This run uses the ASAP7 PDK with modified .lib files. The gates' delay, capacitance and power values were changed, so the results differ from those of the original ASAP7. The other PDK files (.lef, .gds, wire RC) are unchanged.

File: src/rtl/ctrl_word_monitor.sv
// Passive monitor for the 25-bit sequencer control-word bus: decodes words to micro-op codes,
// flags illegal words and idle->restart violations, buffers codes in a history FIFO, counts errors.
module ctrl_word_monitor #(
    parameter int DEPTH = 8,
    parameter int CNT_W = 8
) (
    input  logic             clk,
    input  logic             rst,
    input  logic             sample_en,
    input  logic [24:0]      y_in,
    input  logic             clr_err,
    input  logic             rd_en,
    output logic [3:0]       code_o,
    output logic             code_vld,
    output logic             illegal,
    output logic             seq_err,
    output logic [CNT_W-1:0] err_cnt,
    output logic [4:0]       rd_data,
    output logic             fifo_empty,
    output logic             fifo_full,
    output logic             overflow
);

    localparam int AW = $clog2(DEPTH);
    localparam logic [AW:0] DEPTH_C = (AW + 1)'(DEPTH);
    localparam logic [CNT_W+1:0] CNT_MAX = {2'b00, {CNT_W{1'b1}}};

    typedef enum logic {
        IDLE_OK,
        WAIT_RESTART
    } chk_state_t;

    // ------------------------------------------------------------------
    // Word decode: exact match against the legal control-word table
    // ------------------------------------------------------------------
    logic [3:0] dec_code;
    logic       dec_legal;

    always_comb begin
        dec_code  = '0;
        dec_legal = 1'b1;
        case (y_in)
            25'h0000000: dec_code = 4'd0;
            25'h0000400: dec_code = 4'd1;
            25'h000007A: dec_code = 4'd2;
            25'h0402078: dec_code = 4'd3;
            25'h0010100: dec_code = 4'd4;
            25'h000C088: dec_code = 4'd5;
            25'h004000E: dec_code = 4'd6;
            25'h08000C8: dec_code = 4'd7;
            25'h000403A: dec_code = 4'd8;
            25'h0000300: dec_code = 4'd9;
            25'h010200C: dec_code = 4'd10;
            25'h000084A: dec_code = 4'd11;
            25'h02A8008: dec_code = 4'd12;
            25'h0003038: dec_code = 4'd13;
            25'h1020003: dec_code = 4'd14;
            25'h00A000A: dec_code = 4'd15;
            default: begin
                dec_code  = '0;
                dec_legal = 1'b0;
            end
        endcase
    end

    logic is_idle_word;
    logic is_restart_word;
    logic ill_hit;

    assign is_idle_word    = dec_legal && (dec_code == 4'd0);
    assign is_restart_word = dec_legal && (dec_code == 4'd1);
    assign ill_hit         = sample_en && !dec_legal;

    // ------------------------------------------------------------------
    // Sequence checker: idle word must be followed by the restart word
    // ------------------------------------------------------------------
    chk_state_t state;
    chk_state_t state_nxt;
    logic       seq_hit;

    always_ff @(posedge clk or posedge rst) begin
        if (rst) begin
            state <= IDLE_OK;
        end else begin
            state <= state_nxt;
        end
    end

    always_comb begin
        state_nxt = state;
        seq_hit   = 1'b0;
        if (sample_en) begin
            case (state)
                IDLE_OK: begin
                    if (is_idle_word) begin
                        state_nxt = WAIT_RESTART;
                    end
                end
                WAIT_RESTART: begin
                    if (is_restart_word) begin
                        state_nxt = IDLE_OK;
                    end else begin
                        // A repeated idle word re-arms the wait; anything else drops it.
                        seq_hit   = 1'b1;
                        state_nxt = is_idle_word ? WAIT_RESTART : IDLE_OK;
                    end
                end
                default: state_nxt = IDLE_OK;
            endcase
        end
    end

    // ------------------------------------------------------------------
    // Registered decode outputs and pulses
    // ------------------------------------------------------------------
    always_ff @(posedge clk or posedge rst) begin
        if (rst) begin
            code_o   <= '0;
            code_vld <= 1'b0;
            illegal  <= 1'b0;
            seq_err  <= 1'b0;
        end else begin
            code_vld <= sample_en;
            illegal  <= ill_hit;
            seq_err  <= seq_hit;
            if (sample_en) begin
                code_o <= dec_code;
            end
        end
    end

    // ------------------------------------------------------------------
    // Saturating error counter; clear beats same-cycle events
    // ------------------------------------------------------------------
    logic [CNT_W+1:0] cnt_sum;

    always_comb begin
        cnt_sum = {2'b00, err_cnt}
                + {{(CNT_W + 1){1'b0}}, ill_hit}
                + {{(CNT_W + 1){1'b0}}, seq_hit};
    end

    always_ff @(posedge clk or posedge rst) begin
        if (rst) begin
            err_cnt <= '0;
        end else if (clr_err) begin
            err_cnt <= '0;
        end else if (cnt_sum > CNT_MAX) begin
            err_cnt <= '1;
        end else begin
            err_cnt <= cnt_sum[CNT_W-1:0];
        end
    end

    // ------------------------------------------------------------------
    // History FIFO of {illegal_bit, code}
    // ------------------------------------------------------------------
    logic [4:0]    mem [DEPTH];
    logic [AW-1:0] wr_ptr;
    logic [AW-1:0] rd_ptr;
    logic [AW:0]   count;
    logic          full;
    logic          do_pop;
    logic          do_push;
    logic          drop;

    assign full    = (count == DEPTH_C);
    assign do_pop  = rd_en && (count != '0);
    // A pop in the same cycle frees the slot, so a full FIFO still accepts the push.
    assign do_push = sample_en && (!full || do_pop);
    assign drop    = sample_en && full && !do_pop;

    always_ff @(posedge clk or posedge rst) begin
        if (rst) begin
            for (int unsigned i = 0; i < DEPTH; i++) begin
                mem[i] <= '0;
            end
            wr_ptr  <= '0;
            rd_ptr  <= '0;
            count   <= '0;
            rd_data <= '0;
        end else begin
            if (do_push) begin
                mem[wr_ptr] <= {ill_hit, dec_code};
                wr_ptr      <= wr_ptr + AW'(1);
            end
            if (do_pop) begin
                rd_data <= mem[rd_ptr];
                rd_ptr  <= rd_ptr + AW'(1);
            end
            case ({do_push, do_pop})
                2'b10:   count <= count + (AW + 1)'(1);
                2'b01:   count <= count - (AW + 1)'(1);
                default: count <= count;
            endcase
        end
    end

    always_ff @(posedge clk or posedge rst) begin
        if (rst) begin
            overflow <= 1'b0;
        end else if (clr_err) begin
            overflow <= 1'b0;
        end else if (drop) begin
            overflow <= 1'b1;
        end
    end

    assign fifo_empty = (count == '0);
    assign fifo_full  = full;

endmodule

File: config.mk
export PLATFORM = asap7
export DESIGN_NAME = ctrl_word_monitor
export DESIGN_NICKNAME = d
export VERILOG_FILES = /design/src/rtl/ctrl_word_monitor.sv
export SDC_FILE = /design/constraint.sdc
export NUM_CORES = 1
export LEC_CHECK = 0
export BC_NLDM_LIB_FILES = /design/modified/asap7sc7p5t_AO_RVT_FF_nldm_211120.lib /design/modified/asap7sc7p5t_INVBUF_RVT_FF_nldm_220122.lib /design/modified/asap7sc7p5t_OA_RVT_FF_nldm_211120.lib /design/modified/asap7sc7p5t_SIMPLE_RVT_FF_nldm_211120.lib /design/modified/asap7sc7p5t_SEQ_RVT_FF_nldm_220123.lib
export BUFFER_PORTS_ARGS = -buffer_cell BUFx4_ASAP7_75t_R
export CAP_MARGIN = 5
export CORE_UTILIZATION = 50
export CORNER = BC
export CTS_BUF_LIST = BUFx2_ASAP7_75t_R BUFx4_ASAP7_75t_R BUFx8_ASAP7_75t_R
export DETAILED_ROUTE_END_ITERATION = 12
export GPL_ROUTABILITY_DRIVEN = 1
export GPL_TIMING_DRIVEN = 0
export PLACE_DENSITY_LB_ADDON = 0.12
export SLEW_MARGIN = 10
export SYNTH_ARGS = -nofsm -noshare
export SYNTH_HDL_FRONTEND = slang
export SYNTH_SLANG_ARGS = --single-unit
File: constraint.sdc
# times in ps, capacitances in fF
create_clock -name clk -period 295 [get_ports clk]
set_input_delay 44.25 -clock clk [delete_from_list [all_inputs] [get_ports clk]]
set_output_delay 44.25 -clock clk [all_outputs]
set_load 1 [all_outputs]
File: asap7_excerpts/config.mk
# Some lines of asap7/config.mk
# A value set with ?= is a default, which the design's own settings replace.
export DONT_USE_CELLS          = *x1p*_ASAP7* *xp*_ASAP7*
export DONT_USE_CELLS          += SDF* ICG*
export PLACE_DENSITY ?= 0.60
export MIN_ROUTING_LAYER       ?= M2
export MIN_CLK_ROUTING_LAYER   ?= M4
export MAX_ROUTING_LAYER       ?= M7
File: asap7_excerpts/tech.lef
# Some lines of asap7/lef/asap7_tech_1x_201209.lef
LAYER M1
  TYPE ROUTING ;
  DIRECTION VERTICAL ;
  PITCH 0.036 ;
  WIDTH 0.018 ;
END M1
LAYER M2
  TYPE ROUTING ;
  DIRECTION HORIZONTAL ;
  WIDTH 0.018 ;
  PITCH 0.045 0.036 ;
END M2
LAYER M3
  TYPE ROUTING ;
  DIRECTION VERTICAL ;
  PITCH 0.036 ;
  WIDTH 0.018 ;
END M3
LAYER M4
  TYPE ROUTING ;
  DIRECTION HORIZONTAL ;
  PITCH 0.048 ;
  WIDTH 0.024 ;
END M4
LAYER M5
  TYPE ROUTING ;
  DIRECTION VERTICAL ;
  PITCH 0.048 ;
  WIDTH 0.024 ;
END M5
LAYER M6
  TYPE ROUTING ;
  DIRECTION HORIZONTAL ;
  PITCH 0.064 ;
  WIDTH 0.032 ;
END M6
LAYER M7
  TYPE ROUTING ;
  DIRECTION VERTICAL ;
  PITCH 0.064 ;
  WIDTH 0.032 ;
  TYPE ROUTING ;
  DIRECTION VERTICAL ;
END M7
# Some lines of asap7/lef/asap7sc7p5t_28_R_1x_220121a.lef
SITE asap7sc7p5t
  CLASS CORE ;
  SIZE 0.054 BY 0.270 ;
END asap7sc7p5t
File: asap7_excerpts/setRC.tcl
# Some lines of asap7/setRC.tcl
# Resistance in kohm and capacitance in fF, per um of wire. Final timing uses extracted values instead.
set_layer_rc -layer M2 -resistance 4.62311E-02 -capacitance 1.84542E-01
set_layer_rc -layer M3 -resistance 3.63251E-02 -capacitance 1.53955E-01
set_layer_rc -layer M4 -resistance 2.03083E-02 -capacitance 1.89434E-01
set_layer_rc -layer M5 -resistance 1.93005E-02 -capacitance 1.71593E-01
set_layer_rc -layer M6 -resistance 1.18619E-02 -capacitance 1.76146E-01
set_layer_rc -layer M7 -resistance 1.25311E-02 -capacitance 1.47030E-01
set_wire_rc -signal -resistance 3.23151E-02 -capacitance 1.73323E-01
set_wire_rc -clock -resistance 5.13971E-02 -capacitance 1.44549E-01
File: asap7_excerpts/modified/cells.lib
/* Modified .lib (not the original ASAP7 values) */
/* An excerpt, not the whole library; the values are the modified ones that the flow read. It holds,
   for a selection of cell families, the type with the most instances after synthesis of the first
   run. Some cells of the worst setup path after layout of the first run are included. Delay tables
   are given for some arcs of that path, cut to the rows and columns near its slews and loads. Of an
   arc's conditions, only those that set its delay on the path are kept. The other tables are
   samples, cut to their first index points. All files have the units and conditions of the first.
   Other cells, attributes and tables are omitted. */
/* /design/modified/asap7sc7p5t_AO_RVT_FF_nldm_211120.lib (modified) */
library (asap7sc7p5t_AO_RVT_FF_nldm_211120) {
  delay_model : table_lookup;
  capacitive_load_unit (1,ff);
  leakage_power_unit : "1pW";
  time_unit : "1ps";
  voltage_unit : "1V";
  nom_voltage : 0.77;
  lu_table_template (delay_template_7x7_x1) {
    variable_1 : input_net_transition;
    variable_2 : total_output_net_capacitance;
  }
  cell (AOI21x1_ASAP7_75t_R) {
    area : 0.11664;
    leakage_power () {
      value : 71.0975;
    }
    pin (Y) {
      direction : output;
      function : "(!A1 * !B) + (!A2 * !B)";
      timing () {
        related_pin : "A1";
        timing_sense : negative_unate;
        timing_type : combinational;
        cell_fall (delay_template_7x7_x1) {
          index_1 ("10, 20, 40, 80");
          index_2 ("0.72, 1.44");
          values ( \
            "7.69023, 9.24866", \
            "9.59539, 11.6772", \
            "11.9973, 14.7353", \
            "15.0136, 18.5546" \
          );
        }
      }
    }
    pin (A1) {
      direction : input;
      capacitance : 1.14061;
    }
    pin (A2) {
      direction : input;
      capacitance : 1.00259;
    }
    pin (B) {
      direction : input;
      capacitance : 1.14229;
    }
  }
}
/* /design/modified/asap7sc7p5t_INVBUF_RVT_FF_nldm_220122.lib (modified) */
library (asap7sc7p5t_INVBUF_RVT_FF_nldm_211120) {
  lu_table_template (delay_template_7x7_x1) {
    variable_1 : input_net_transition;
    variable_2 : total_output_net_capacitance;
  }
  cell (BUFx2_ASAP7_75t_R) {
    area : 0.0729;
    leakage_power () {
      value : 123.51;
    }
    pin (Y) {
      direction : output;
      function : "A";
      timing () {
        related_pin : "A";
        timing_sense : positive_unate;
        timing_type : combinational;
        cell_rise (delay_template_7x7_x1) {
          index_1 ("5, 10");
          index_2 ("5.76, 11.52, 23.04");
          values ( \
            "20.9791, 29.4375, 46.0654", \
            "22.6562, 31.1131, 47.7363" \
          );
        }
      }
    }
    pin (A) {
      direction : input;
      capacitance : 0.461634;
    }
  }
  cell (INVx1_ASAP7_75t_R) {
    area : 0.04374;
    leakage_power () {
      value : 37.5086;
    }
    pin (Y) {
      direction : output;
      function : "!A";
      timing () {
        related_pin : "A";
        timing_sense : negative_unate;
        timing_type : combinational;
        cell_rise (delay_template_7x7_x1) {
          index_1 ("5, 10, 20");
          index_2 ("0.72, 1.44, 2.88");
          values ( \
            "3.1918, 4.40543, 6.78193", \
            "4.1001, 5.43889, 7.80468", \
            "5.38553, 7.16385, 9.96607" \
          );
        }
      }
    }
    pin (A) {
      direction : input;
      capacitance : 0.492276;
    }
  }
}
/* /design/modified/asap7sc7p5t_OA_RVT_FF_nldm_211120.lib (modified) */
library (asap7sc7p5t_OA_RVT_FF_nldm_211120) {
  lu_table_template (delay_template_7x7_x1) {
    variable_1 : input_net_transition;
    variable_2 : total_output_net_capacitance;
  }
  power_lut_template (power_template_7x7_x1) {
    variable_1 : input_transition_time;
    variable_2 : total_output_net_capacitance;
  }
  cell (OA211x2_ASAP7_75t_R) {
    area : 0.11664;
    pin (Y) {
      direction : output;
      function : "(A1 * B * C) + (A2 * B * C)";
      timing () {
        related_pin : "C";
        timing_sense : positive_unate;
        timing_type : combinational;
        when : "(A1 * A2 * B)";
        cell_fall (delay_template_7x7_x1) {
          index_1 ("5, 10");
          index_2 ("2.88, 5.76");
          values ( \
            "24.9399, 28.7699", \
            "26.2183, 30.0589" \
          );
        }
      }
    }
    pin (A1) {
      direction : input;
      capacitance : 0.400463;
    }
    pin (A2) {
      direction : input;
      capacitance : 0.42211;
    }
    pin (B) {
      direction : input;
      capacitance : 0.323393;
    }
    pin (C) {
      direction : input;
      capacitance : 0.330973;
    }
  }
  cell (OA21x2_ASAP7_75t_R) {
    area : 0.10206;
    leakage_power () {
      value : 113.657;
    }
    pin (Y) {
      direction : output;
      function : "(A1 * B) + (A2 * B)";
      internal_power () {
        related_pin : "B";
        when : "(!A1 * A2)";
        rise_power (power_template_7x7_x1) {
          index_1 ("5, 10");
          index_2 ("1.44, 2.88, 5.76");
          values ( \
            "0.212256, 0.222079, 0.233025", \
            "0.206488, 0.215659, 0.227187" \
          );
        }
      }
    }
    pin (A1) {
      direction : input;
      capacitance : 0.457584;
    }
    pin (A2) {
      direction : input;
      capacitance : 0.479883;
    }
    pin (B) {
      direction : input;
      capacitance : 0.470878;
    }
  }
}
/* /design/modified/asap7sc7p5t_SIMPLE_RVT_FF_nldm_211120.lib (modified) */
library (asap7sc7p5t_SIMPLE_RVT_FF_nldm_250407) {
  lu_table_template (delay_template_7x7) {
    variable_1 : input_net_transition;
    variable_2 : total_output_net_capacitance;
  }
  power_lut_template (power_template_7x7) {
    variable_1 : input_transition_time;
    variable_2 : total_output_net_capacitance;
  }
  cell (AND2x2_ASAP7_75t_R) {
    area : 0.08748;
    cell_leakage_power : 160.846;
    leakage_power () {
      value : 160.846;
    }
    pin (Y) {
      direction : output;
      function : "(A * B)";
    }
    pin (A) {
      direction : input;
      capacitance : 0.424145;
    }
    pin (B) {
      direction : input;
      capacitance : 0.432758;
    }
  }
  cell (AND3x1_ASAP7_75t_R) {
    area : 0.08748;
    pin (Y) {
      direction : output;
      function : "(A * B * C)";
      timing () {
        related_pin : "B";
        timing_sense : positive_unate;
        timing_type : combinational;
        cell_fall (delay_template_7x7) {
          index_1 ("10, 20, 40");
          index_2 ("0.72, 1.44");
          values ( \
            "9.49597, 10.9611", \
            "11.5247, 13.0263", \
            "14.3072, 15.8642" \
          );
        }
      }
    }
    pin (A) {
      direction : input;
      capacitance : 0.489991;
    }
    pin (B) {
      direction : input;
      capacitance : 0.459335;
    }
    pin (C) {
      direction : input;
      capacitance : 0.484063;
    }
  }
  cell (FAx1_ASAP7_75t_R) {
    area : 0.20412;
    cell_leakage_power : 237.051;
    leakage_power () {
      value : 237.051;
    }
    pin (CON) {
      direction : output;
      function : "(!A * !B) + (!A * !CI) + (!B * !CI)";
      timing () {
        related_pin : "CI";
        timing_sense : negative_unate;
        timing_type : combinational;
        when : "(!A * B)";
        cell_rise (delay_template_7x7) {
          index_1 ("5, 10");
          index_2 ("0.72, 1.44, 2.88, 5.76");
          values ( \
            "11.0493, 14.2327, 20.4411, 32.688", \
            "12.2182, 15.4222, 21.6751, 33.961" \
          );
        }
      }
    }
    pin (SN) {
      direction : output;
      function : "(A * B * !CI) + (A * !B * CI) + (!A * B * CI) + (!A * !B * !CI)";
    }
    pin (A) {
      direction : input;
      capacitance : 1.75722;
    }
    pin (B) {
      direction : input;
      capacitance : 1.9281;
    }
    pin (CI) {
      direction : input;
      capacitance : 1.42011;
    }
  }
  cell (NAND2x1_ASAP7_75t_R) {
    area : 0.08748;
    cell_leakage_power : 89.0878;
    leakage_power () {
      value : 89.0878;
    }
    pin (Y) {
      direction : output;
      function : "(!A) + (!B)";
      timing () {
        related_pin : "A";
        timing_sense : negative_unate;
        timing_type : combinational;
        cell_rise (delay_template_7x7) {
          index_1 ("5, 10, 20");
          index_2 ("0.72, 1.44, 2.88");
          values ( \
            "6.7468, 8.48876, 11.8749", \
            "8.17276, 9.92513, 13.3343", \
            "10.696, 12.7811, 16.3247" \
          );
        }
      }
      internal_power () {
        related_pin : "B";
        rise_power (power_template_7x7) {
          index_1 ("5, 10");
          index_2 ("0.72, 1.44, 2.88");
          values ( \
            "0.240863, 0.263341, 0.283908", \
            "0.219681, 0.239183, 0.261867" \
          );
        }
      }
    }
    pin (A) {
      direction : input;
      capacitance : 0.830815;
    }
    pin (B) {
      direction : input;
      capacitance : 0.832023;
    }
  }
  cell (NOR2x1_ASAP7_75t_R) {
    area : 0.08748;
    cell_leakage_power : 86.6998;
    leakage_power () {
      value : 86.6998;
    }
    pin (Y) {
      direction : output;
      function : "(!A * !B)";
      timing () {
        related_pin : "A";
        timing_sense : negative_unate;
        timing_type : combinational;
        cell_rise (delay_template_7x7) {
          index_1 ("5, 10");
          index_2 ("0.72, 1.44");
          values ( \
            "5.97205, 7.63477", \
            "7.04476, 8.76055" \
          );
        }
      }
    }
    pin (A) {
      direction : input;
      capacitance : 1.02407;
    }
    pin (B) {
      direction : input;
      capacitance : 1.03794;
    }
  }
  cell (OR3x1_ASAP7_75t_R) {
    area : 0.08748;
    cell_leakage_power : 101.929;
    leakage_power () {
      value : 101.929;
    }
    pin (Y) {
      direction : output;
      function : "(A) + (B) + (C)";
    }
    pin (A) {
      direction : input;
      capacitance : 0.607936;
    }
    pin (B) {
      direction : input;
      capacitance : 0.570264;
    }
    pin (C) {
      direction : input;
      capacitance : 0.601029;
    }
  }
  cell (OR4x1_ASAP7_75t_R) {
    area : 0.10206;
    pin (Y) {
      direction : output;
      function : "(A) + (B) + (C) + (D)";
      timing () {
        related_pin : "A";
        timing_sense : positive_unate;
        timing_type : combinational;
        cell_fall (delay_template_7x7) {
          index_1 ("10, 20, 40");
          index_2 ("1.44, 2.88, 5.76");
          values ( \
            "16.4019, 19.409, 24.4773", \
            "18.1239, 21.128, 26.2004", \
            "21.3101, 24.3682, 29.4979" \
          );
        }
      }
    }
    pin (A) {
      direction : input;
      capacitance : 0.610945;
    }
    pin (B) {
      direction : input;
      capacitance : 0.57069;
    }
    pin (C) {
      direction : input;
      capacitance : 0.569471;
    }
    pin (D) {
      direction : input;
      capacitance : 0.586312;
    }
  }
  cell (TIEHIx1_ASAP7_75t_R) {
    area : 0.04374;
    cell_leakage_power : 1.15025;
    leakage_power () {
      value : 1.15025;
    }
    pin (H) {
      direction : output;
      function : "1";
    }
  }
  cell (XNOR2x2_ASAP7_75t_R) {
    area : 0.16038;
    cell_leakage_power : 220.742;
    leakage_power () {
      value : 220.742;
    }
    pin (Y) {
      direction : output;
      function : "(A * B) + (!A * !B)";
      timing () {
        related_pin : "A";
        timing_sense : non_unate;
        timing_type : combinational;
        cell_rise (delay_template_7x7) {
          index_1 ("5, 10, 20");
          index_2 ("1.44, 2.88, 5.76");
          values ( \
            "19.6985, 21.8526, 25.7198", \
            "20.7962, 22.9553, 26.8187", \
            "22.7173, 24.8737, 28.747" \
          );
        }
      }
    }
    pin (A) {
      direction : input;
      capacitance : 0.779213;
    }
    pin (B) {
      direction : input;
      capacitance : 0.730325;
    }
  }
}
/* /design/modified/asap7sc7p5t_SEQ_RVT_FF_nldm_220123.lib (modified) */
library (asap7sc7p5t_SEQ_RVT_FF_nldm_220123) {
  lu_table_template (delay_template_7x7) {
    variable_1 : input_net_transition;
    variable_2 : total_output_net_capacitance;
  }
  power_lut_template (passive_power_template_7x1) {
    variable_1 : input_transition_time;
  }
  cell (DFFASRHQNx1_ASAP7_75t_R) {
    area : 0.37908;
    leakage_power () {
      value : 272.66;
    }
    pin (QN) {
      direction : output;
      function : "IQN";
      timing () {
        related_pin : "CLK";
        timing_sense : non_unate;
        timing_type : rising_edge;
        cell_rise (delay_template_7x7) {
          index_1 ("5, 10, 20");
          index_2 ("0.72, 1.44, 2.88");
          values ( \
            "32.1412, 35.2139, 40.2857", \
            "33.4593, 36.5409, 41.6151", \
            "35.8151, 38.897, 43.9708" \
          );
        }
      }
    }
    pin (CLK) {
      direction : input;
      capacitance : 0.362269;
      internal_power () {
        when : "(!D * !RESETN * !SETN * !QN)";
        rise_power (passive_power_template_7x1) {
          index_1 ("5, 10, 20");
          values ( \
            "0.3345, 0.32966, 0.324972" \
          );
        }
      }
    }
    pin (D) {
      direction : input;
      capacitance : 0.448869;
    }
    pin (RESETN) {
      direction : input;
      capacitance : 0.578094;
    }
    pin (SETN) {
      direction : input;
      capacitance : 0.838411;
    }
    ff (IQN,IQNN) {
      clear : "!SETN";
      clocked_on : "CLK";
      next_state : "!D";
      preset : "!RESETN";
    }
  }
}
# results with the modified .lib
# Yosys cells after proc, flatten, opt, wreduce, memory -nomap -nowiden
# Index checks and enable logic that the tools add are counted.
[op_classes]
muxes = 19
reduce_logical = 19
n_addsub = 6
multipliers = 0
n_lt_le_gt_ge = 4
bitwise = 3
div = 0
shifts = 0
n_eq_ne = 19
[op_table]
columns = ["op", "n"]
rows = [
  ["one-hot mux 4 bit (15 select lines)", 1],
  ["bitwise mux 40 bit", 1],
  ["== test 25 x 10 -> 1 bit (second input constant)", 1],
  ["== test 25 x 11 -> 1 bit (second input constant)", 1],
  ["== test 25 x 12 -> 1 bit (second input constant)", 1],
  ["== test 25 x 14 -> 1 bit (second input constant)", 1],
  ["== test 25 x 15 -> 1 bit (second input constant)", 1],
  ["== test 25 x 16 -> 1 bit (second input constant)", 1],
  ["== test 25 x 17 -> 1 bit (second input constant)", 1],
  ["== test 25 x 19 -> 1 bit (second input constant)", 1],
  ["== test 25 x 20 -> 1 bit (second input constant)", 1],
  ["== test 25 x 21 -> 1 bit (second input constant)", 1],
  ["== test 25 x 22 -> 1 bit (second input constant)", 1],
  ["== test 25 x 23 -> 1 bit (second input constant)", 1],
  ["== test 25 x 24 -> 1 bit (second input constant)", 1],
  ["== test 25 bit (second input constant)", 1],
  ["== test 25 x 7 -> 1 bit (second input constant)", 1],
  ["logical NOT 25 bit", 1],
  ["2-to-1 mux 8 bit", 2],
  ["OR reduction 16 bit", 1],
  ["binary-select mux 5 bit (select 3 bit)", 1],
  ["demux 5 bit (select 3 bit)", 1],
  ["2-to-1 mux 5 bit", 3],
  ["adder 9 x 1 -> 10 bit", 1],
  ["22 further kinds", 43],
]
[totals]
regBits = 72
inputBits = 30
mem_bits_ro = 0
latch_bits = 0
elab_cells = 89
memories = 0
ram_bits = 0

# Depth between registers and ports, before layout
# Gate-level depths: netlist of the first run.
[depth]
ltp_word = 11
ltp_mapped = 15
depth_no_buf = 12

# Worst setup path after synthesis of the first run
# OpenSTA, ideal clock, no wires.
[synth_path]
path_type = "input port to flip-flop"
start = "input port y_in[24]"
end = "register err_cnt[0]"
required_ps = 281.8
n_path_buf = 3
cell_stages = 15
path_slack_ps = 25.2
setup_ps = 13.2
arrival_time_ps = 256.6
cell_sequence = "BUFx3 -> NAND3x1 -> OR5x1 -> OA21x2 -> OA211x2 -> AND3x1 -> BUFx6f -> AND2x2 -> FAx1 -> OR3x1 -> OR2x2 -> OR3x1 -> OR3x1 -> BUFx2 -> AOI21x1"
[synth_rtl]
columns = ["item", "line", "source"]
rows = [
  ["start: declaration", "10", "input logic [24:0] y_in,"],
  ["== test 25 x 20 -> 1 bit, or another cell as far along", "42", "case (y_in)"],
  ["OR reduction 16 bit (no line) (*)", "-", ""],
  ["2-to-1 mux 1 bit (*)", "42", ""],
  ["logical NOT 1 bit (*)", "72", "assign ill_hit = sample_en && !dec_legal;"],
  ["logical AND 1 bit (*)", "72", ""],
  ["named net ill_hit", "68", "logic ill_hit;"],
  ["adder 8 x 1 -> 9 bit (*)", "139", "+ {{(CNT_W + 1){1'b0}}, ill_hit}"],
  ["adder 9 x 1 -> 10 bit (*)", "140", "+ {{(CNT_W + 1){1'b0}}, seq_hit};"],
  ["greater-than comparator 10 x 8 -> 1 bit", "148", "end else if (cnt_sum > CNT_MAX) begin"],
  ["2-to-1 mux 8 bit (*)", "148", ""],
  ["2-to-1 mux 8 bit (*)", "146", "end else if (clr_err) begin"],
  ["end signal: assignment", "151", "err_cnt <= cnt_sum[CNT_W-1:0];"],
  ["end: declaration", "17", "output logic [CNT_W-1:0] err_cnt,"],
]
# The timed path passes the listed nets; every way through them passes the cells marked *.
# A chain may end at the register's enable or synchronous reset.

# Worst setup path in the final report of the first run
[layout_path]
start = "input port y_in[11]"
end = "register err_cnt[1]"
# Same word-level chain as after synthesis.

# The excerpt's cells in the synthesized netlist of the first run
[synth_cell_usage]
columns = ["cell_type", "n", "total_area_um2"]
rows = [
  ["INVx1", 75, 3.280],
  ["DFFASRHQNx1", 72, 27.294],
  ["NAND2x1", 57, 4.986],
  ["OA21x2", 41, 4.184],
  ["OR3x1", 27, 2.362],
  ["AOI21x1", 21, 2.449],
  ["OA211x2", 21, 2.449],
  ["OR4x1", 20, 2.041],
  ["BUFx2", 11, 0.802],
  ["AND2x2", 10, 0.875],
  ["AND3x1", 10, 0.875],
  ["XNOR2x2", 9, 1.443],
  ["NOR2x1", 8, 0.700],
  ["FAx1", 3, 0.612],
  ["TIEHIx1", 1, 0.044],
  ["types not in the excerpt (16)", 72, 8.879],
  ["all cells", 458, 63.277],
]

# Cell delays on the worst setup path of the routed design of the first run
# Extracted parasitics: loads include the wires, and delays are computed at the effective capacitance, not at the whole load.
[layout_path_start]
path_type = "input port to flip-flop"
port_arrival_ps = 44.2
[layout_arcs]
columns = ["cell_type", "pins", "edge_in_out", "wire_delay_in_ps", "in_slew_ps", "output_load_fF", "arc_delay_ps"]
rows = [
  ["BUFx4", "A -> Y", "fall -> fall", 0.0, 0.1, 3.35, 19.3],
  ["OR4x2", "D -> Y", "fall -> fall", 0.5, 11.1, 5.26, 25.4],
  ["OR4x1", "A -> Y", "fall -> fall", 0.4, 15.0, 2.95, 20.2],
  ["OR5x1", "D -> Y", "fall -> fall", 0.1, 13.9, 1.22, 22.2],
  ["OA211x2", "C -> Y", "fall -> fall", 0.2, 9.1, 3.00, 26.0],
  ["AND3x1", "B -> Y", "fall -> fall", 0.4, 12.8, 1.21, 11.0],
  ["BUFx6f", "A -> Y", "fall -> fall", 0.1, 6.5, 8.78, 15.4],
  ["AND2x2", "A -> Y", "fall -> fall", 0.7, 13.7, 2.18, 14.2],
  ["FAx1", "CI -> CON", "fall -> rise", 0.3, 7.2, 2.47, 19.1],
  ["OR3x1", "C -> Y", "rise -> rise", 0.3, 34.9, 2.51, 14.1],
  ["OR2x2", "B -> Y", "rise -> rise", 0.2, 11.5, 2.40, 10.8],
  ["OR3x1", "C -> Y", "rise -> rise", 0.2, 7.1, 3.28, 11.8],
  ["OR3x1", "C -> Y", "rise -> rise", 0.2, 14.4, 0.57, 8.3],
  ["BUFx2", "A -> Y", "rise -> rise", 0.0, 4.0, 7.35, 22.5],
  ["AOI21x1", "A1 -> Y", "rise -> fall", 1.3, 28.4, 0.78, 10.8],
]
[layout_capture]
arrival_time_ps = 300.4
required_ps = 337.3
path_slack_ps = 36.9

# results with the modified .lib
==> Implementation_results.wiki, run 1 <==
{| class="wikitable"
! Metric !! Value
|-
| Critical hold path startpoint || sample_en
|-
| Part of the Yosys area used for sequential elements || 43.1%
|-
| Via count of the first global-routing pass || 4,303
|-
| Most frequent cells in the layout || 75 x INVx1_ASAP7_75t_R, 72 x DFFASRHQNx1_ASAP7_75t_R, 72 x TIEHIx1_ASAP7_75t_R
|-
| Terminating pin of the worst hold path || code_vld$_DFF_PP0_
|-
| Routed length on M2 || 459 um
|-
| CTS H-tree depth || 3
|-
| Post-Place Worst Slack || -10.4 ps
|-
| Arrival time worst endpoint || 300 ps
|-
| Required time worst endpoint || 337 ps
|-
| Setup Viol. Count Final || 0
|-
| Total standard cell area after synthesis || 63.3 um2
|-
| Half-perimeter wire length of the detailed placement result || 984 um
|-
| Critical path capture point type || flop
|-
| Root Buffer Master || BUFx4_ASAP7_75t_R
|-
| Flops & latches, synth || 72
|-
| Distinct cell type count after synthesis || 31
|-
| Most common library cell in the layout ignoring fill and taps || INVx1_ASAP7_75t_R
|-
| Depth of the worst register-to-register path || 7
|-
| 1st-pass router iterations || 2
|-
| Sinks on the clock net || 72
|-
| Final Slew Violations || 0
|-
| Number of warning messages in the yosys log || 1
|-
| Area added between synthesis and finish || 19.7%
|-
| Crit path kind || in -> reg
|-
| Clock-pin slew of the registers on the worst-case setup and hold paths || 16 ps
|-
| Peak supply drop || 0.0120 V
|-
| Count of instances resized after the clock tree is built || 0
|-
| Routed wire length on M3 || 656 um
|-
| Insertion delay of the later-clocked pin in the worst-skew pair || 48 ps
|-
| Worst-case headroom to the max-slew limit || 63.1%
|-
| Die boundary height || 13.2 um
|-
| Number of port buffers || 50
|-
| Avg Inst Size Synth || 0.138 um2
|-
| Starting density of the core || 51.1%
|-
| Measured slew at the worst slew-check pin || 118 ps
|-
| Clock skew after layout || 3.00 ps
|-
| Floorplan core area || 124 um2
|-
| Die Area || 176 um2
|-
| Total track usage || 9.03%
|-
| Antenna Nets Post-Route || 0
|-
| Worst reg-to-reg setup slack || 93 ps
|-
| Maximum fanout encountered on the critical timing path || 7
|-
| Wire per inst || 1.85 um
|-
| Routed Wire Length || 1.25 mm
|-
| Post-synthesis instance total || 458
|-
| Final worst slack || 36.9 ps
|-
| PD cells || 22,900 nW/um2
|-
| Via count of the routed design || 4,608
|-
| Die boundary width || 13.2 um
|-
| Maximum buffer depth of the clock tree || 2
|-
| First-pass GRT wire length || 2.07 mm
|-
| DRT iter0 DRCs || 87
|-
| Largest net degree at the start of global routing || 40
|-
| Final clock period utilization by the worst path || 87.5%
|-
| Detailed-route DRC error count || 0
|-
| Ports placed on the boundary || 53
|-
| Worst Hold Depth || 1
|-
| Largest cells by area after synthesis || DFFASRHQNx1_ASAP7_75t_R 43%, NAND2x1_ASAP7_75t_R 7.9%, OA21x2_ASAP7_75t_R 6.6%, INVx1_ASAP7_75t_R 5.2%, AOI21x1_ASAP7_75t_R 3.9%
|-
| Post-CTS setup buffers || 0
|-
| Mean number of vias per cell || 6.81
|-
| Static power due to leakage || 50.4 nW
|-
| Number of hold-slack violations in the final timing report || 0
|-
| TritonCTS clock tree || built
|-
| Cts bufs inserted || 9
|-
| Crit path launch type || primary input
|-
| Fin crit period || 258 ps
|-
| Number of diodes added for antenna fixing || 0
|-
| Timing-limited maximum frequency || 3870 MHz
|-
| Final total negative setup slack || 0 ps
|-
| Largest area contributor in the netlist || DFFASRHQNx1_ASAP7_75t_R
|-
| Standard-cell rows || 41
|-
| Outcome || completed
|-
| Final global-route overflow total || 0
|-
| Number of maximum-capacitance constraint violations || 0
|-
| Ratio of cells with drive above 1 in the final layout || 32.1%
|-
| Net count reported at finish || 624
|-
| Final estimated routing congestion in global placement || 0.559
|-
| Hold Crit Class || in -> reg
|-
| Unrepaired setup endpoints after global routing || false
|-
| Reg2reg end || mem[4]$_DFFE_PP0P_
|-
| Reg-to-reg startpoint || count[2]$_DFFE_PP0P_
|-
| Quantity of hold-fixing buffers added after cts || 0
|-
| Share of Yosys cell area claimed by the top area cell type || 43.1%
|-
| Routed wl M4 || 103 um
|}
area by class of cell:
cell class | count | area (um2)
clock buffer | 12 | 1.34
fill | 718 | 48.0
inverter | 75 | 3.28
tap | 82 | 2.39
tie | 72 | 3.15
buffer | 16 | 1.37
timing repair buffer | 51 | 5.42
multi-input combinational | 294 | 31.3
sequential | 72 | 27.3
clock inverter | 3 | 0.204
cell families after synthesis:
kind of cell	share of synthesized area [%]
flops	43.1
simple gates	25.7
xor+xnor	2.53
other cells	0.0691
compound gates	20.2
fa+ha+maj	0.968
buf+inv	7.35
power breakdown:
group	switching [mW]	internal [mW]	total (mW)
logic	0.335	0.519	0.854
registers	0.0968	0.570	0.667
clock network	0.0992	0.117	0.216
total	0.531	1.21	1.74
metal layers:
metal  part of all wire (%)  track usage, %
M7                        0               0
M6                        0               0
M5                      2.5            2.56
M4                      8.2            2.77
M3                       52            19.2
M2                       37            19.7
flip-flops by register name, indices dropped and copies added (netlist names):
signal and cells:
overflow 1, code_o 4, seq_err 1, state 1
err_cnt 8, mem 40, illegal 1, count 4
rd_data 5, code_vld 1, rd_ptr 3, wr_ptr 3
worst max-delay path by stage:
stage | startpoint | endpoint | slack (ps) | cells after the start
6_report | y_in[11] | err_cnt[1]$_DFF_PP0_ | 37 | 15
5_1_grt | y_in[10] | err_cnt[2]$_DFF_PP0_ | 35 | 15
4_1_cts | y_in[10] | err_cnt[1]$_DFF_PP0_ | 40 | 15
3_5_place_dp | y_in[10] | err_cnt[1]$_DFF_PP0_ | -10 | 15
3_3_place_gp | y_in[11] | err_cnt[1]$_DFF_PP0_ | -8 | 15
2_1_floorplan | y_in[24] | err_cnt[0]$_DFF_PP0_ | 25 | 15
per-stage QoR:
step	instance area, um2	power (mW)	hold WS [ps]	util [%]	instances
global route	75.7	1.80	3.96	61.2	677
finish	75.7	1.74	7.35	61.2	677
floorplan	66.4	1.40	32.2	-	529
CTS	75.7	1.74	5.49	61.2	677
detailed placement	74.2	1.53	33.6	60.0	662
global placement	73.9	1.52	33.3	59.7	661
synth_stat cells:
library cell	instances
XNOR2x2_ASAP7_75t_R	9
OR3x1_ASAP7_75t_R	27
AND4x1_ASAP7_75t_R	4
OA211x2_ASAP7_75t_R	21
NAND2x1_ASAP7_75t_R	57
BUFx2_ASAP7_75t_R	11
AOI21x1_ASAP7_75t_R	21
OA33x2_ASAP7_75t_R	1
INVx1_ASAP7_75t_R	75
BUFx3_ASAP7_75t_R	2
OA21x2_ASAP7_75t_R	41
FAx1_ASAP7_75t_R	3
AO31x2_ASAP7_75t_R	6
AND3x1_ASAP7_75t_R	10
TIEHIx1_ASAP7_75t_R	1
BUFx4_ASAP7_75t_R	1
BUFx6f_ASAP7_75t_R	2
XOR2x2_ASAP7_75t_R	1
AO21x1_ASAP7_75t_R	11
OR4x2_ASAP7_75t_R	1
AND2x2_ASAP7_75t_R	10
DFFASRHQNx1_ASAP7_75t_R	72
OR4x1_ASAP7_75t_R	20
OR2x2_ASAP7_75t_R	15
AO22x2_ASAP7_75t_R	2
OA31x2_ASAP7_75t_R	1
NOR2x1_ASAP7_75t_R	8
NAND3x1_ASAP7_75t_R	6
OR5x1_ASAP7_75t_R	14
OA221x2_ASAP7_75t_R	1
OAI21x1_ASAP7_75t_R	4
critical path, stage by stage:
cell                 delay, ps
BUFx4_ASAP7_75t_R           19
OR4x2_ASAP7_75t_R           25
OR4x1_ASAP7_75t_R           20
OR5x1_ASAP7_75t_R           22
OA211x2_ASAP7_75t_R         26
AND3x1_ASAP7_75t_R          11
BUFx6f_ASAP7_75t_R          15
AND2x2_ASAP7_75t_R          14
FAx1_ASAP7_75t_R            19
OR3x1_ASAP7_75t_R           14
OR2x2_ASAP7_75t_R           11
OR3x1_ASAP7_75t_R           12
OR3x1_ASAP7_75t_R            8
BUFx2_ASAP7_75t_R           23
AOI21x1_ASAP7_75t_R         11
No activity file was read; power rests on OpenSTA's default activity.
==> run 2, diff against run 1 <==
==> constraint.sdc (replaced) <==
# times in ps, capacitances in fF
create_clock -name clk -period 295 [get_ports clk]
set_input_delay 0 -clock clk [delete_from_list [all_inputs] [get_ports clk]]
set_output_delay 0 -clock clk [all_outputs]
set_load 1 [all_outputs]
# results with the modified .lib
==> run 2 against run 1 <==
Compared with the run above: combinational power increased by 0.5%; sequential cell count did not move; worst hold slack worse by 3.0 ps; setup slack improved by 33 ps; die area did not move; final cell count up 2.4%; sequential share of layout area is 0.55 points lower; clock skew grew 0.17 ps; non-clock buffer count up 16; critical path type unchanged.
==> Implementation_results.wiki, run 2 (same netlist as run 1, synthesis figures left out) <==
{| class="wikitable"
! Metric !! Value
|-
| Most Crowded Layer GR || M2
|-
| DRT iter0 DRCs || 84 (-3.4%)
|-
| Die Area || 176 um2 (unchanged)
|-
| Placement-stage cell area || 74.2 um2 (unchanged)
|-
| Half-perimeter wire length of the detailed placement result || 984 um (unchanged)
|-
| Detailed-route DRC error count || 0 (unchanged)
|-
| Final Slew Violations || 0 (unchanged)
|-
| Peak supply drop || 0.0121 V (+0.25%)
|-
| Final global-route overflow total || 0 (unchanged)
|-
| Number of diodes added for antenna fixing || 0 (unchanged)
|-
| Via count of the first global-routing pass || 4,391 (+2.0%)
|-
| Sinks on the clock net || 72 (unchanged)
|-
| CTS H-tree depth || 3 (unchanged)
|-
| 1st-pass router iterations || 4 (+2)
|-
| Arrival time worst endpoint || 267 ps (-33 ps)
|-
| Count of instances resized after the clock tree is built || 0 (unchanged)
|-
| Required time worst endpoint || 337 ps (about the same)
|-
| Measured slew at the worst slew-check pin || 117 ps (-0.700 ps)
|-
| Area added between synthesis and finish || 21.5%
|-
| Critical path capture point type || flop
|-
| Standard-cell rows || 41 (unchanged)
|-
| Number of non-filler instances in the completed layout || 693 (+2.4%)
|-
| Total track usage || 9.18% (+0.14 points)
|-
| Insertion delay of the later-clocked pin in the worst-skew pair || 49 ps (about the same)
|-
| Setup Viol. Count Final || 0 (unchanged)
|-
| Cts bufs inserted || 9 (unchanged)
|-
| Placed Instances || 662 (unchanged)
|-
| Die boundary width || 13.2 um (unchanged)
|-
| Static power due to leakage || 51.7 nW (+2.5%)
|-
| Fillcell total || 716 (-0.28%)
|-
| Gate family responsible for the most delay along the worst path || simple AND/OR/NAND/NOR gates
|-
| M4 capacity usage during global routing || 2.61% (-0.16 points)
|-
| Via count of the routed design || 4,647 (+0.85%)
|-
| Final estimated routing congestion in global placement || 0.559 (unchanged)
|-
| Root Buffer Master || BUFx4_ASAP7_75t_R
|-
| Starting density of the core || 51.1% (unchanged)
|-
| Number of port buffers || 50 (unchanged)
|-
| Clock skew after layout || 3.17 ps (+0.166 ps)
|-
| First-pass GRT wire length || 2.10 mm (+1.8%)
|-
| Number of hold-slack violations in the final timing report || 0 (unchanged)
|-
| Buf+Inv Stages, Crit Path || 4 (+1)
|-
| Worst-case headroom to the max-slew limit || 63.3% (+0.22 points)
|-
| Final clock period utilization by the worst path || 76.3% (-11 points)
|-
| Largest registers in the final layout || mem x40, err_cnt x8, rd_data x5
|-
| Final core utilization || 62.2% (+0.94 points)
|-
| M3 track demand over resource in global routing || 19.5% (+0.29 points)
|-
| Ports placed on the boundary || 53 (unchanged)
|-
| PD cells || 22,600 nW/um2 (-1.3%)
|-
| Routed Wire Length || 1.27 mm (+1.1%)
|-
| Maximum cell stage delay along the critical path || 26 ps (about the same)
|-
| Hold Crit Class || in -> reg
|-
| Quantity of hold-fixing buffers added after cts || 16 (+16)
|-
| Total Power || 1.74 mW (+0.21%)
|-
| Mean number of vias per cell || 6.71 (-1.5%)
|-
| Die boundary height || 13.2 um (unchanged)
|-
| Top register by number of flip-flops || mem
|-
| Most frequent cells in the layout || 75 x INVx1_ASAP7_75t_R, 72 x DFFASRHQNx1_ASAP7_75t_R, 72 x TIEHIx1_ASAP7_75t_R
|-
| Floorplan core area || 124 um2 (unchanged)
|-
| Crit path kind || in -> reg
|-
| Antenna Nets Post-Route || 0 (unchanged)
|-
| Net count reported at finish || 640 (+2.6%)
|-
| Cell with the largest stage delay on the worst path || OA211x2_ASAP7_75t_R
|-
| Ratio of cells with drive above 1 in the final layout || 33.9% (+1.8 points)
|-
| Critical path, cell by cell || BUFx2, BUFx4, OR4x2, OR4x1, OR5x1, OA211x2, AND3x1, BUFx6f, AND2x2, FAx1, OR3x1, OR2x2, OR3x1, OR3x1, BUFx2, AOI21x1
|-
| Outcome || completed
|-
| Final total negative setup slack || 0 ps (unchanged)
|-
| Unrepaired setup endpoints after global routing || false
|-
| Most common library cell in the layout ignoring fill and taps || INVx1_ASAP7_75t_R
|-
| Routing usage on M2 || 20.0% (+0.38 points)
|-
| Timing-limited maximum frequency || 4440 MHz (+15%)
|-
| Number of maximum-capacitance constraint violations || 0 (unchanged)
|-
| Clock-pin slew of the registers on the worst-case setup and hold paths || 15 ps (about the same)
|-
| Maximum buffer depth of the clock tree || 2 (unchanged)
|-
| Largest net degree at the start of global routing || 40 (unchanged)
|-
| Crit path launch type || primary input
|-
| Cell occurring most often along the worst timing path || OR3x1_ASAP7_75t_R
|-
| Non-Filler Cell Area, Final || 76.9 um2 (+1.5%)
|-
| TritonCTS clock tree || built
|-
| Max FFs per register || 40 (unchanged)
|-
| Maximum fanout encountered on the critical timing path || 7 (unchanged)
|-
| Post-CTS setup buffers || 0 (unchanged)
|-
| Fin crit period || 225 ps (-32.8 ps)
|-
| Wire per inst || 1.83 um (-1.2%)
|}
## run 2: changes by cell type in the layout (fill, tap and decap cells not counted), sizes merged
cell  change
BUF      +16
## run 2: final timing paths
kind | slack [ps] | to | start | cells past startpoint
max in group asynchronous | 216 | mem[18]$_DFFE_PP0P_ | rst | 5
setup / recovery | 70 | err_cnt[1]$_DFF_PP0_ | y_in[8] | 16
min in group asynchronous | 12 | mem[19]$_DFFE_PP0P_ | rst | 4
hold / removal | 4 | seq_err$_DFF_PP0_ | y_in[10] | 5
hold reg to reg | 33 | rd_data[3]$_DFFE_PP0P_ | rd_data[3]$_DFFE_PP0P_ | 1
setup reg to reg | 93 | count[3]$_DFFE_PP0P_ | count[2]$_DFFE_PP0P_ | 8
## run 2: per-layer routing
layer | wire (um) | part of all wire, %
M7 | 0 | 0
M6 | 0 | 0
M5 | 34 | 2.7
M4 | 96 | 7.6
M3 | 667 | 53
M2 | 467 | 37
## run 2: report_power, final
group	total (mW)	internal (mW)	switching (mW)
combinational	0.858	0.522	0.336
clock	0.216	0.117	0.0989
sequential	0.667	0.570	0.0968
total	1.74	1.21	0.532
## run 2: stage by stage
step / worst slack, ps / hold WS [ps]
finish: 69.8 / 4.33
floorplan: 69.5 / -8.68
global placement: 36.0 / 14.8
detailed placement: 33.9 / 14.7
CTS: 73.6 / 1.63
global route: 67.9 / 0.923
## run 2: worst min-delay path: cells and delay by family
family | cells | cell delay, ps
compound gates | 1 | 14
buf+inv | 2 | 21
simple gates | 2 | 27
## run 2: final cells by class
cell class              count  area, um2  share of cell area, %
plain buffers              16       1.37                   1.78
clock buffers              12       1.34                   1.74
clock inverters             3      0.204                  0.265
inverters                  75       3.28                   4.27
multi-input cells         294       31.3                   40.7
flip-flops and latches     72       27.3                   35.5
well taps                  82       2.39                   3.11
tie cells                  72       3.15                   4.09
repair buffers             67       6.59                   8.57
